## config.mk

```make
export PLATFORM = asap7
export DESIGN_NAME = multicycle_controller_flat
export DESIGN_NICKNAME = d
export VERILOG_FILES = /design/src/rtl/multicycle_controller_if.sv /design/src/rtl/multicycle_controller.sv /design/src/flat_wrapper.sv
export SDC_FILE = /design/constraint.sdc
export NUM_CORES = 1
export LEC_CHECK = 0
export BUFFER_PORTS_ARGS = -buffer_cell BUFx4_ASAP7_75t_R
export CORE_MARGIN = 2
export CORE_UTILIZATION = 50
export CORNER = BC
export DETAILED_ROUTE_END_ITERATION = 8
export HOLD_SLACK_MARGIN = 12.0
export MAX_ROUTING_LAYER = M5
export PLACE_DENSITY = 0.81
export SYNTH_ARGS = -nofsm -noshare
export SYNTH_HDL_FRONTEND = slang
export SYNTH_SLANG_ARGS = --single-unit
```

## constraint.sdc

```tcl
# times in ps, capacitances in fF
create_clock -name clk -period 220 [get_ports clk]
set_input_delay 22 -clock clk [delete_from_list [all_inputs] [get_ports clk]]
set_output_delay 22 -clock clk [all_outputs]
set_load 1 [all_outputs]
```

## src/rtl/multicycle_controller_if.sv

```systemverilog
// Control bundle between the multi-cycle MIPS controller and its datapath.
// Instruction fields and memory status come in; mux selects and strobes go out.
interface multicycle_controller_if;
    logic [5:0] opCode;
    logic [5:0] func;
    logic       zero;
    logic       memReady;
    logic       pcWrite;
    logic [1:0] pcSrc;
    logic       iorD;
    logic       memRead;
    logic       memWrite;
    logic       irWrite;
    logic [1:0] regDst;
    logic [1:0] regSrc;
    logic       regWrite;
    logic       ALUSrcA;
    logic [1:0] ALUSrcB;
    logic [1:0] ALUOp;
    logic       instrDone;
    logic       illegal;

    modport master (
        input  opCode, func, zero, memReady,
        output pcWrite, pcSrc, iorD, memRead, memWrite, irWrite,
        output regDst, regSrc, regWrite, ALUSrcA, ALUSrcB, ALUOp,
        output instrDone, illegal
    );

    modport slave (
        output opCode, func, zero, memReady,
        input  pcWrite, pcSrc, iorD, memRead, memWrite, irWrite,
        input  regDst, regSrc, regWrite, ALUSrcA, ALUSrcB, ALUOp,
        input  instrDone, illegal
    );
endinterface

```

## src/rtl/multicycle_controller.sv

```systemverilog
// Multi-cycle MIPS control FSM: fetch/decode/execute/memory/write-back
// sequencing over a shared, variable-latency memory port.
module multicycle_controller (
    input  logic                          clk,
    input  logic                          rstN,
    multicycle_controller_if.master       bus
);
    localparam logic [5:0] OP_RTYPE = 6'd0;
    localparam logic [5:0] OP_J     = 6'd2;
    localparam logic [5:0] OP_JAL   = 6'd3;
    localparam logic [5:0] OP_BEQ   = 6'd4;
    localparam logic [5:0] OP_BNE   = 6'd5;
    localparam logic [5:0] OP_ADDI  = 6'd8;
    localparam logic [5:0] OP_SLTI  = 6'd10;
    localparam logic [5:0] OP_LW    = 6'd35;
    localparam logic [5:0] OP_SW    = 6'd43;

    localparam logic [5:0] FN_ADD = 6'd32;
    localparam logic [5:0] FN_SUB = 6'd34;
    localparam logic [5:0] FN_SLT = 6'd42;
    localparam logic [5:0] FN_JR  = 6'd8;

    typedef enum logic [3:0] {
        INIT, FETCH, DECODE, REXEC, RWB, IEXEC, IWB, MADDR,
        MRD, LWB, MWR, BRANCH, JMP, JALS, JRS
    } state_t;

    state_t state, next;

    logic is_rtype, is_ralu, is_jr, is_ialu;
    logic is_mem, is_br, is_j, is_jal;

    always_comb begin
        is_rtype = (bus.opCode == OP_RTYPE);
        is_ralu  = is_rtype && (bus.func == FN_ADD ||
                                bus.func == FN_SUB ||
                                bus.func == FN_SLT);
        is_jr    = is_rtype && (bus.func == FN_JR);
        is_ialu  = (bus.opCode == OP_ADDI) || (bus.opCode == OP_SLTI);
        is_mem   = (bus.opCode == OP_LW) || (bus.opCode == OP_SW);
        is_br    = (bus.opCode == OP_BEQ) || (bus.opCode == OP_BNE);
        is_j     = (bus.opCode == OP_J);
        is_jal   = (bus.opCode == OP_JAL);
    end

    always_ff @(posedge clk or negedge rstN) begin
        if (!rstN) state <= INIT;
        else       state <= next;
    end

    always_comb begin
        next          = state;
        bus.pcWrite   = 1'b0;
        bus.pcSrc     = 2'd0;
        bus.iorD      = 1'b0;
        bus.memRead   = 1'b0;
        bus.memWrite  = 1'b0;
        bus.irWrite   = 1'b0;
        bus.regDst    = 2'd0;
        bus.regSrc    = 2'd0;
        bus.regWrite  = 1'b0;
        bus.ALUSrcA   = 1'b0;
        bus.ALUSrcB   = 2'd0;
        bus.ALUOp     = 2'd0;
        bus.instrDone = 1'b0;
        bus.illegal   = 1'b0;

        unique case (state)
            INIT: next = FETCH;
            FETCH: begin
                bus.memRead = 1'b1;
                bus.ALUSrcB = 2'd1;
                if (bus.memReady) begin
                    bus.irWrite = 1'b1;
                    bus.pcWrite = 1'b1;
                    next        = DECODE;
                end
            end
            DECODE: begin
                // Speculatively form the branch target into ALUOut.
                bus.ALUSrcB = 2'd3;
                unique case (1'b1)
                    is_ralu: next = REXEC;
                    is_jr:   next = JRS;
                    is_ialu: next = IEXEC;
                    is_mem:  next = MADDR;
                    is_br:   next = BRANCH;
                    is_j:    next = JMP;
                    is_jal:  next = JALS;
                    default: begin
                        bus.illegal   = 1'b1;
                        bus.instrDone = 1'b1;
                        next          = FETCH;
                    end
                endcase
            end
            REXEC: begin
                bus.ALUSrcA = 1'b1;
                if (bus.func == FN_SUB)      bus.ALUOp = 2'd1;
                else if (bus.func == FN_SLT) bus.ALUOp = 2'd2;
                next = RWB;
            end
            RWB: begin
                bus.regWrite  = 1'b1;
                bus.regDst    = 2'd1;
                bus.regSrc    = 2'd2;
                bus.instrDone = 1'b1;
                next          = FETCH;
            end
            IEXEC: begin
                bus.ALUSrcA = 1'b1;
                bus.ALUSrcB = 2'd2;
                if (bus.opCode == OP_SLTI) bus.ALUOp = 2'd2;
                next = IWB;
            end
            IWB: begin
                bus.regWrite  = 1'b1;
                bus.regSrc    = 2'd2;
                bus.instrDone = 1'b1;
                next          = FETCH;
            end
            MADDR: begin
                bus.ALUSrcA = 1'b1;
                bus.ALUSrcB = 2'd2;
                next = (bus.opCode == OP_LW) ? MRD : MWR;
            end
            MRD: begin
                bus.memRead = 1'b1;
                bus.iorD    = 1'b1;
                if (bus.memReady) next = LWB;
            end
            LWB: begin
                bus.regWrite  = 1'b1;
                bus.regSrc    = 2'd1;
                bus.instrDone = 1'b1;
                next          = FETCH;
            end
            MWR: begin
                bus.memWrite = 1'b1;
                bus.iorD     = 1'b1;
                if (bus.memReady) begin
                    bus.instrDone = 1'b1;
                    next          = FETCH;
                end
            end
            BRANCH: begin
                bus.ALUSrcA   = 1'b1;
                bus.ALUOp     = 2'd1;
                bus.pcSrc     = 2'd1;
                bus.pcWrite   = (bus.opCode == OP_BNE) ? ~bus.zero : bus.zero;
                bus.instrDone = 1'b1;
                next          = FETCH;
            end
            JMP: begin
                bus.pcWrite   = 1'b1;
                bus.pcSrc     = 2'd2;
                bus.instrDone = 1'b1;
                next          = FETCH;
            end
            JALS: begin
                // PC already holds PC+4, which is the link value.
                bus.pcWrite   = 1'b1;
                bus.pcSrc     = 2'd2;
                bus.regWrite  = 1'b1;
                bus.regDst    = 2'd2;
                bus.instrDone = 1'b1;
                next          = FETCH;
            end
            JRS: begin
                bus.pcWrite   = 1'b1;
                bus.pcSrc     = 2'd3;
                bus.instrDone = 1'b1;
                next          = FETCH;
            end
            default: next = INIT;
        endcase
    end
endmodule
```

## src/flat_wrapper.sv

```systemverilog
// flat-port wrapper written by rule: the top's interface ports become plain ports
module multicycle_controller_flat 
  (clk, rstN, bus_opCode, bus_func, bus_zero, bus_memReady, bus_pcWrite, bus_pcSrc, bus_iorD, bus_memRead, bus_memWrite, bus_irWrite, bus_regDst, bus_regSrc, bus_regWrite, bus_ALUSrcA, bus_ALUSrcB, bus_ALUOp, bus_instrDone, bus_illegal);
  multicycle_controller_if bus_i ();
  input  logic clk;
  input  logic rstN;
  input wire logic [$bits(bus_i.opCode)-1:0] bus_opCode;
  input wire logic [$bits(bus_i.func)-1:0] bus_func;
  input wire logic [$bits(bus_i.zero)-1:0] bus_zero;
  input wire logic [$bits(bus_i.memReady)-1:0] bus_memReady;
  output wire logic [$bits(bus_i.pcWrite)-1:0] bus_pcWrite;
  output wire logic [$bits(bus_i.pcSrc)-1:0] bus_pcSrc;
  output wire logic [$bits(bus_i.iorD)-1:0] bus_iorD;
  output wire logic [$bits(bus_i.memRead)-1:0] bus_memRead;
  output wire logic [$bits(bus_i.memWrite)-1:0] bus_memWrite;
  output wire logic [$bits(bus_i.irWrite)-1:0] bus_irWrite;
  output wire logic [$bits(bus_i.regDst)-1:0] bus_regDst;
  output wire logic [$bits(bus_i.regSrc)-1:0] bus_regSrc;
  output wire logic [$bits(bus_i.regWrite)-1:0] bus_regWrite;
  output wire logic [$bits(bus_i.ALUSrcA)-1:0] bus_ALUSrcA;
  output wire logic [$bits(bus_i.ALUSrcB)-1:0] bus_ALUSrcB;
  output wire logic [$bits(bus_i.ALUOp)-1:0] bus_ALUOp;
  output wire logic [$bits(bus_i.instrDone)-1:0] bus_instrDone;
  output wire logic [$bits(bus_i.illegal)-1:0] bus_illegal;
  assign bus_i.opCode = bus_opCode;
  assign bus_i.func = bus_func;
  assign bus_i.zero = bus_zero;
  assign bus_i.memReady = bus_memReady;
  assign bus_pcWrite = bus_i.pcWrite;
  assign bus_pcSrc = bus_i.pcSrc;
  assign bus_iorD = bus_i.iorD;
  assign bus_memRead = bus_i.memRead;
  assign bus_memWrite = bus_i.memWrite;
  assign bus_irWrite = bus_i.irWrite;
  assign bus_regDst = bus_i.regDst;
  assign bus_regSrc = bus_i.regSrc;
  assign bus_regWrite = bus_i.regWrite;
  assign bus_ALUSrcA = bus_i.ALUSrcA;
  assign bus_ALUSrcB = bus_i.ALUSrcB;
  assign bus_ALUOp = bus_i.ALUOp;
  assign bus_instrDone = bus_i.instrDone;
  assign bus_illegal = bus_i.illegal;
  multicycle_controller u_core (.clk(clk), .rstN(rstN), .bus(bus_i));
endmodule
```

* After elaboration in Yosys (flattened, before gate mapping)
Cells that the tools add are included.
Storage, ports and cells: register bits after elaboration 4, latch bits 0, RAM bits 0, ROM bits 0, input bits 16, output and inout port bits 19, word-level logic and storage cells 78, memories 0
Cells by class: $add $sub $neg 0, $mul 0, divide/modulo/power cells 0, magnitude comparators 0, equality and inequality tests 29, shift operators 0, mux-type cells 26, bitwise gates (word level) 1, reduce and logical (&&, ||, !) cells 21
Operators by type and width (count):
- one-hot mux 4 bit (8 select lines) | 1
- == test 6 bit, second input constant | 5
- == test 4 bit, second input constant | 7
- one-hot mux 4 bit (7 select lines) | 1
- == test 6 x 4 -> 1 bit, second input constant | 3
- one-hot mux 2 bit (3 select lines) | 3
- == test 4 x 3 -> 1 bit, second input constant | 4
- OR reduction 7 bit | 2
- == test 6 x 2 -> 1 bit, second input constant | 2
- == test 6 x 3 -> 1 bit, second input constant | 2
- 2-to-1 mux 4 bit | 3
- 2-to-1 mux 1 bit | 10
- OR reduction 2 bit | 5
- == test 4 x 2 -> 1 bit, second input constant | 2
- 2-to-1 mux 2 bit | 4
- one-hot mux 2 bit (2 select lines) | 2
- OR reduction 4 bit | 2
- OR reduction 8 bit | 1
- logical NOT 6 bit | 1
- inequality test 2 bit, second input constant | 3
- one-hot mux 1 bit (3 select lines) | 2
- logical OR 1 bit | 5
- == test 4 x 1 -> 1 bit, second input constant | 1
- logical NOT 4 bit | 1
- 4 further kinds | 5

* Logic depth before layout (Yosys ltp)
Gate-level depths: netlist of run 1.
word-level depth 7, depth in mapped cells 6, gate-level depth less buffers 5

* Worst setup path after synthesis of run 1
Ideal clock, no wire load.
path type register to output, start reg u_core.state[1], end out bus_instrDone, arrival 150.4 ps, data required time 198.0 ps, slack 47.6 ps, cell stages (with the launch flop) 7, buffers on the path 1, cell sequence DFFASRHQNx1 BUFx2 INVx2 AND2x2 AND3x2 AND4x2 OR3x2
On the way: longest elaborated chain between the ends 3, elaborated cells on any way between the ends 11, those cells by class eq/ne (9); mux (1); reduce/logical (1)
Ends and longest elaborated chain:
- from (decl) | line multicycle_controller.sv:28 | state_t state, next;
- from (signal assigned) | line multicycle_controller.sv:48 | else state <= next;
- == test 4 x 3 -> 1 bit or == test 4 bit (tied branches) | line multicycle_controller.sv:68 | unique case (state)
- OR reduction 7 bit (no line)
- one-hot mux 1 bit (3 select lines) * | line multicycle_controller.sv:68
- to (decl) | line flat_wrapper.sv:23 | output wire logic [$bits(bus_i.instrDone)-1:0] bus_instrDone;
Mark *: on every way between the ends. The rest lies on a longest branch, timed or not.

* Worst setup path in the final report of run 1
start reg u_core.state[2], end out bus_instrDone
The elaborated chain is that of the path after synthesis.

==> results.cfg, run 1 <==
[floorplan]
fp.coreArea_sq_um = 21.6
pin_count = 35
die-height_um = 8.79
die_area_sq_um = 77.2
initial_core_util_pct = 53.1
fp.dieW_um = 8.79
rows = 17

[synth]
synth_fa_ha_area_share_pct = 0
synth.area.top_cells = DFFASRHQNx1, OR4x1, AND2x2, OR3x1, OA21x2
syn_inst = 112
synth_xor_area_share_pct = 4.20
yosysMostFrequentCell = INVx1
ys_top_cells_by_count = INVx1, AND2x2, OR3x1
syn-cell-area_sq_um = 11.5
seq_area_frac_synth_pct = 13.2
ys_types = 29
synth_simple_gate_area_share_pct = 46.1
synth-warning-count = 1
synth_async_sr_flop_share_pct = 100
synth_seq_cells = 4
synth_comb_area_leader = simple AND/OR/NAND/NOR gates
synth-main-ff-cell = DFFASRHQNx1
synth_top_cell_by_area = DFFASRHQNx1
syn_avg_cell_area_sq_um = 0.102
synth_compound_area_share_pct = 26.1
synth_top_area_share_pct = 13.2

[grt]
grt_pass1_vias = 1145
grt_pass1_wl_um = 517
grt_start_max_net_pins = 18
grt-ovfl-total = 0
track_usage_pct = 6.70

[cts]
clock_sinks = 4
root_buffer = BUFx2
cts_buffer_depth = 2
cts_tree = built
h-tree-depth = 1
cts_buffers = 3
cts_resized = 0
clk_latency_ps = 26
clk_pin_slew_worst_paths_ps = 8

[sta]
maxSlewViolCount = 0
min_period_over_period_pct = 98.4
slew_headroom_pct = 81.8
rsz0062_at_grt = false
tns_ps = 0
fin_skew_ps = 1.54
fin_crit_ps = 216
whs_ps = 17.6
finalHoldViolations = 0
finalSetupViolCount = 0
fmax_mhz = 4620
worst_pin_slew_ps = 58.3

[detailed_routing]
ant_nets = 0
drc_errors = 0
post_drt_via_cell_ratio = 6.33
first_pass_iters = 3
post_drt_wl_per_cell_um = 1.72
routed_wl_um = 327
vias = 1202
dr.first_iter.drc_count = 19

[placed_design]
placed_area_sq_um = 16.2
io_buffers = 34
dp_hpwl_um = 281
dp_cells = 184
finalWeightedCongestion = 0.597

[power_and_ir_drop]
p_leak_nw = 11.2
p_per_area_mw_per_mm2 = 24900
ir_drop_uv = 8670

[hold_path]
hold_path.class = input port to asynchronous set/reset pin

[worst_setup_path]
critPathCaptureType = output pin
crit_type = flip-flop to output pin
crit_required_ps = 198
cp_max_fo = 10
worstPathArrival_ps = 194
critPathLaunchType = flip-flop

[run]
max_cap_violations = 0

[cells_and_area]
final_area_sq_um = 16.7
antenna_cells = 0
stdcell_count = 190
fin_util_pct = 77.6
drive_gt1_share_pct = 51.3
largest_reg_flops = 4
reg.largest.list = u_core.state x4
fin_nets = 174
max_flop_register = u_core.state
syn_to_final_growth_pct = 46.1

[run_status]
status = complete, no violations
==> kinds of logic (layout without fill, tap and decap cells) <==
logic type	Yosys count	in the layout
simple gates	56	56
compound gates	26	26
buf+inv	22	63
flops	4	4
xor+xnor	3	3
other cells	1	4
==> metrics by stage <==
step,setup slack [ps],power (W)
final,3.58,0.000417
after global routing,1.78,0.000431
after CTS,4.74,0.000408
after detailed placement,16.2,0.000376
after global placement,17.5,0.000374
after floorplan,47.6,0.000268
==> area by class of cell <==
class / count / area [sq um]
tie cells: 4 / 0.175
repair buffers: 44 / 4.37
inverters: 16 / 0.714
clock buffers: 3 / 0.219
flip-flops and latches: 4 / 1.52
fillers: 128 / 4.83
well taps: 34 / 0.991
multi-input cells: 85 / 8.75
==> power by group <==
group	switching [W]	internal, W	total (W)	leakage, nW
Clock	0.0000118	0.0000180	0.0000298	0.130
Combinational	0.000148	0.000190	0.000338	10.7
Sequential	0.0000116	0.0000373	0.0000489	0.438
Total	0.000171	0.000246	0.000417	11.2
==> layer usage <==
layer	vias up	wire length, um	share of wire (%)	track usage, %
M2	612	99	30	8.77
M7	-	0	0	-
M4	23	50	15	3.70
M6	0	0	0	-
M3	87	156	48	10.2
M5	0	21	6.4	2.57
M1	480	-	-	-
==> cell usage in the layout, fill, tap and decap left out <==
cell type	netlist	routed
DFFASRHQNx1	4	4
OR2x2	2	2
AND4x2	2	2
OR2x4	1	1
OR3x4	1	1
OR3x1	9	9
BUFx3	0	7
AND2x2	9	9
BUFx4	0	34
BUFx6f	0	1
INVx2	1	1
AO22x2	1	1
OR3x2	2	2
AND4x1	2	2
AO211x2	1	1
OA21x2	7	7
BUFx2	6	5
AND3x1	5	5
OAI21x1	3	3
AO21x1	6	6
TIEHIx1	1	4
AO221x1	2	2
NOR2x1	7	7
OR4x1	8	8
OR5x1	2	2
INVx1	15	15
AOI22x1	1	1
NAND2x1	5	5
OA211x2	2	2
XNOR2x2	3	3
AOI21x1	3	3
AND3x2	1	1
==> worst paths after layout <==
check | from | endpoint | slack, ps | depth (start not counted)
setup / recovery | u_core.state[2] | bus_instrDone | 4 | 5
hold / removal | rstN | u_core.state[1] | 18 | 3
setup reg to reg | u_core.state[2] | u_core.state[3] | 48 | 5
hold reg to reg | u_core.state[1] | u_core.state[2] | 64 | 3
max in group asynchronous | rstN | u_core.state[0] | 190 | 3
min in group clk | bus_memReady | u_core.state[1] | 29 | 3
==> critical path: stages, from the launching register on <==
cell	delay, ps
DFFASRHQNx1	62
BUFx3	30
OA21x2	20
OA21x2	12
OR3x2	23
BUFx4	19
==> timing repair <==
action	in CTS	in global routing
setup buffers	0	1
endpoints found under the setup margin	0	2
hold endpoints to repair	4	0
hold buffers	2	0
Power figures use the tool's default switching activity.
==> run 2: changes to the inputs <==
--- a/config.mk
+++ b/config.mk
@@ -6,13 +6,15 @@
 export NUM_CORES = 1
 export LEC_CHECK = 0
 export BUFFER_PORTS_ARGS = -buffer_cell BUFx4_ASAP7_75t_R
+export CELL_PAD_IN_SITES_DETAIL_PLACEMENT = 1
+export CELL_PAD_IN_SITES_GLOBAL_PLACEMENT = 1
 export CORE_MARGIN = 2
-export CORE_UTILIZATION = 50
+export CORE_UTILIZATION = 36
 export CORNER = BC
 export DETAILED_ROUTE_END_ITERATION = 8
 export HOLD_SLACK_MARGIN = 12.0
 export MAX_ROUTING_LAYER = M5
-export PLACE_DENSITY = 0.81
+export PLACE_DENSITY_LB_ADDON = 0.1
 export SYNTH_ARGS = -nofsm -noshare
 export SYNTH_HDL_FRONTEND = slang
 export SYNTH_SLANG_ARGS = --single-unit
==> run 2 against run 1 <==
  * Register-to-register slack barely moved
  * Core utilization shrank 21 points
  * Sequential share of layout area down 0.19 points
  * Hold slack better by 1.8 ps
  * Maximum frequency up 1.4%
  * Design area up 2.1%
  * Sequential power is 14% higher
  * Combinational power down 3%
  * Global-route usage shrank 0.64 points
  * Die area is 20% higher
==> results.cfg, run 2 (synthesized netlist as in run 1, its figures left out) <==
[power_and_ir_drop]
p_per_area_mw_per_mm2 = 24100
ir_drop_uv = 11300
p_leak_nw = 11.6

[cts]
cts_resized = 0
cts_buffers = 3
clk_pin_slew_worst_paths_ps = 7
clk_latency_ps = 25
h-tree-depth = 1
cts_tree = built
root_buffer = BUFx2
clock_sinks = 4
cts_buffer_depth = 2

[run_status]
status = complete, no violations

[cells_and_area]
largest_reg_flops = 4
reg.largest.list = u_core.state x4
max_flop_register = u_core.state
antenna_cells = 0
stdcell_count = 198
fin_util_pct = 56.9
final_cell_mix = BUFx4, INVx1, AND2x2, OR3x1, BUFx3
drive_gt1_share_pct = 51.9
fillCellCount = 262
final_area_sq_um = 17.1
fin_nets = 176
layout_commonest_cell = BUFx4
syn_to_final_growth_pct = 49.1

[detailed_routing]
dr.first_iter.drc_count = 8
first_pass_iters = 2
routed-wl-m3_um = 167
post_drt_via_cell_ratio = 6.04
ant_nets = 0
post_drt_wl_per_cell_um = 1.76
drc_errors = 0
vias = 1195
wl_m2_um = 113
routed_wl_um = 348
routed-wl-m4_um = 45

[floorplan]
pin_count = 35
fp.coreArea_sq_um = 30.0
fp.dieW_um = 9.64
initial_core_util_pct = 38.2
die-height_um = 9.64
die_area_sq_um = 93.0
rows = 20

[worst_setup_path]
crit_type = flip-flop to output pin
worstPathArrival_ps = 191
crit_chain = OR3x1 > OR5x1 > NAND2x1 > BUFx4
critPathCaptureType = output pin
critPathLaunchType = flip-flop
max_stage_delay_ps = 65
cp_max_fo = 11
cp_slowest_cell = DFFASRHQNx1
crit_required_ps = 198

[grt]
grt_pass1_vias = 1198
track_usage_pct = 6.06
grt_pass1_wl_um = 565
grt-ovfl-total = 0
grt_start_max_net_pins = 18

[placed_design]
dp_cells = 191
io_buffers = 34
dp_hpwl_um = 297
placed_area_sq_um = 16.5
pre_cts_ws_ps = 15.3
finalWeightedCongestion = 0.569

[sta]
min_period_over_period_pct = 97.0
slew_headroom_pct = 78.7
maxSlewViolCount = 0
rsz0062_at_grt = false
fin_skew_ps = 0.894
worst_pin_slew_ps = 68.3
fmax_mhz = 4690
finalHoldViolations = 0
finalSetupViolCount = 0
finalWorstSetupSlack_ps = 6.58
tns_ps = 0
fin_crit_ps = 213

[hold_path]
hold_path.class = input port to asynchronous set/reset pin

[run]
max_cap_violations = 0
## run 2: routing by layer
metal,GRT usage [%],vias up,part of all wire (%)
M2,8.65,635,32
M7,-,-,0
M3,9.22,58,48
M5,2.08,0,6.3
M6,-,0,0
M4,2.82,18,13
M1,-,484,-
## run 2: final timing paths
check                                      from         endpoint  slack [ps]  cells past startpoint
max in group asynchronous                  rstN  u_core.state[1]         190                      3
worst min register to register  u_core.state[1]  u_core.state[2]          62                      3
worst max-delay path            u_core.state[0]     bus_ALUOp[1]           7                      4
min in group clk                   bus_memReady  u_core.state[1]          30                      3
worst max register to register  u_core.state[3]  u_core.state[0]          49                      6
worst min-delay path                       rstN  u_core.state[0]          19                      3
## run 2: power breakdown
group | internal, W | total (W) | switching (W) | leakage [nW]
logic | 0.000189 | 0.000328 | 0.000139 | 11.0
registers | 0.0000374 | 0.0000559 | 0.0000185 | 0.438
clock network | 0.0000179 | 0.0000283 | 0.0000104 | 0.130
## run 2: metrics by stage
stage	power (W)	hold WS [ps]
after global routing	0.000429	19.3
after floorplan	0.000268	5.10
final	0.000412	19.4
after CTS	0.000415	18.9
after detailed placement	0.000384	20.1
after global placement	0.000381	20.3
## run 2: final cells by class
type | instances | area [sq um] | share of cell area [%]
multi-input cells | 85 | 8.75 | 51.2
repair buffers | 46 | 4.55 | 26.6
flip-flops and latches | 4 | 1.52 | 8.87
well taps | 40 | 1.17 | 6.83
inverters | 16 | 0.714 | 4.18
clock buffers | 3 | 0.219 | 1.28
tie cells | 4 | 0.175 | 1.02
## run 2: what timing repair did
item | CTS | global route
endpoints found under the setup margin | 1 | 0
setup buffers | 2 | 0
endpoints found under the hold margin | 4 | 0
hold buffers | 2 | 0
## run 2: worst max-delay path: cells and delay by family, from the launching register on
| kind | cells | cell delay, ps |
|---|---|---|
| buffers and inverters | 1 | 18 |
| flip-flops | 1 | 65 |
| AND/OR/NAND/NOR | 3 | 80 |
==> run 3: changes to the inputs <==
--- a/config.mk
+++ b/config.mk
@@ -11,7 +11,9 @@
 export CORE_MARGIN = 2
 export CORE_UTILIZATION = 36
 export CORNER = BC
+export CTS_BUF_LIST = BUFx16f_ASAP7_75t_R
 export DETAILED_ROUTE_END_ITERATION = 8
+export GPL_TIMING_DRIVEN = 0
 export HOLD_SLACK_MARGIN = 12.0
 export MAX_ROUTING_LAYER = M5
 export PLACE_DENSITY_LB_ADDON = 0.1
==> run 3 against run 2 <==
  * Die area did not move
  * Design area rose by 3.0%
  * Power rose by 29%
  * Clock skew fell by 0.31 ps
  * Core utilization rose by 1.7 points
  * Wire length rose by 3.7%
  * Clock power rose to 5.1 times the previous value
  * Via count fell by 1.4%
  * Register-to-register slack improved by 10 ps
  * Critical endpoint unchanged
==> results.cfg, run 3 (synthesized netlist as in run 1, its figures left out) <==
[detailed_routing]
post_drt_via_cell_ratio = 6.01
dr.first_iter.drc_count = 7
ant_nets = 0
drc_errors = 0
post_drt_wl_per_cell_um = 1.84
first_pass_iters = 2
vias = 1178
routed_wl_um = 361

[placed_design]
io_buffers = 34
dp_hpwl_um = 301
finalWeightedCongestion = 0.552
pre_cts_ws_ps = 14.4
placed_area_sq_um = 16.2

[floorplan]
die-height_um = 9.64
fp.coreArea_sq_um = 30.0
pin_count = 35
fp.dieW_um = 9.64
die_area_sq_um = 93.0
rows = 20
initial_core_util_pct = 38.2

[cells_and_area]
reg.largest.list = u_core.state x4
final_cell_mix = BUFx4, INVx1, AND2x2, OR3x1, OR4x1
largest_reg_flops = 4
syn_to_final_growth_pct = 53.6
drive_gt1_share_pct = 51.3
max_flop_register = u_core.state
fin_nets = 174
fin_util_pct = 58.6
antenna_cells = 0
final_area_sq_um = 17.6
layout_commonest_cell = BUFx4

[worst_setup_path]
crit_chain = INVx1 > OR3x1 > OR5x1 > NAND2x1 > BUFx4
critPathLaunchType = flip-flop
cp_slowest_cell = DFFASRHQNx1
crit_type = flip-flop to output pin
crit_required_ps = 198
cp_max_fo = 7
rr_worst_depth = 5
timing.rr.start = u_core.state[2]
rr_endpoint = u_core.state[3]
critPathCaptureType = output pin
max_stage_delay_ps = 47
timing.reg2reg.setup_slack_ps = 59
worstPathArrival_ps = 193

[sta]
maxSlewViolCount = 0
slew_headroom_pct = 87.8
fin_skew_ps = 0.582
tns_ps = 0
finalHoldViolations = 0
fmax_mhz = 4660
worst_pin_slew_ps = 38.9
finalWorstSetupSlack_ps = 5.22
rsz0062_at_grt = true
min_period_over_period_pct = 97.6
finalSetupViolCount = 0
fin_crit_ps = 215

[cts]
clock_sinks = 4
cts_buffer_depth = 2
clk_pin_slew_worst_paths_ps = 5
root_buffer = BUFx16f
h-tree-depth = 1
clk_latency_ps = 26
cts_buffers = 3
cts_tree = built

[grt]
grt-ovfl-total = 0
grt_pass1_wl_um = 560
grt_pass1_vias = 1214
track_usage_pct = 6.25
grt_start_max_net_pins = 11

[power_and_ir_drop]
p_per_area_mw_per_mm2 = 30100
ir_drop_uv = 17900
p_leak_nw = 12.0
finalPower_w = 0.000530

[run_status]
status = complete, no violations

[hold_path]
hold_path.class = input port to asynchronous set/reset pin

[run]
max_cap_violations = 0
run 3: cell types whose count changed in the layout (fill, tap and decap cells not counted):
cell,change
BUFx2,+1
BUFx3,-6
BUFx16f,+3
run 3: worst max-delay path by stage:
stage	from	endpoint
CTS	u_core.state[1]	bus_instrDone
detailed placement	bus_opCode[1]	bus_instrDone
floorplan	u_core.state[1]	bus_instrDone
global placement	bus_opCode[1]	bus_instrDone
global route	u_core.state[3]	bus_ALUOp[1]
finish	u_core.state[3]	bus_ALUOp[1]
run 3: critical path, delay by kind of cell (launching register included):
family,cells,cell delay [ps]
and+or+nand+nor,3,79
buffers and inverters,2,39
DFF,1,47
run 3: repair_timing:
action / 4_1_cts / 5_1_grt
resized for setup: 2 / 1
hold endpoints to repair: 4 / 0
hold buffers: 2 / 0
pin swaps: 0 / 0
endpoints found under the setup margin: 2 / 3
setup buffers: 1 / 1
run 3: where the power goes:
part | switching (W) | internal [W] | leakage, nW
Clock | 0.0000217 | 0.000124 | 0.978
Sequential | 0.00000498 | 0.0000375 | 0.438
Combinational | 0.000155 | 0.000187 | 10.6
run 3: cell type report:
type / instances / area, sq um
fill: 262 / 12.4
multi-input combinational: 85 / 8.75
timing repair buffer: 38 / 3.79
sequential: 4 / 1.52
tap: 40 / 1.17
clock buffer: 3 / 0.962
inverter: 16 / 0.714
buffer: 6 / 0.525
tie: 4 / 0.175
run 3: metal layers:
layer | track usage (%) | vias to the layer above | routed length, um
M7 | - | - | 0
M4 | 2.91 | 17 | 51
M3 | 9.80 | 66 | 174
M5 | 2.63 | 0 | 26
M2 | 8.18 | 615 | 109
M6 | - | 0 | 0
M1 | - | 480 | -
run 3: per-stage QoR:
stage	instances	hold WS (ps)
finish	196	19.0
global route	196	19.4
CTS	195	17.9
detailed placement	189	20.7
global placement	189	20.3
floorplan	115	5.10
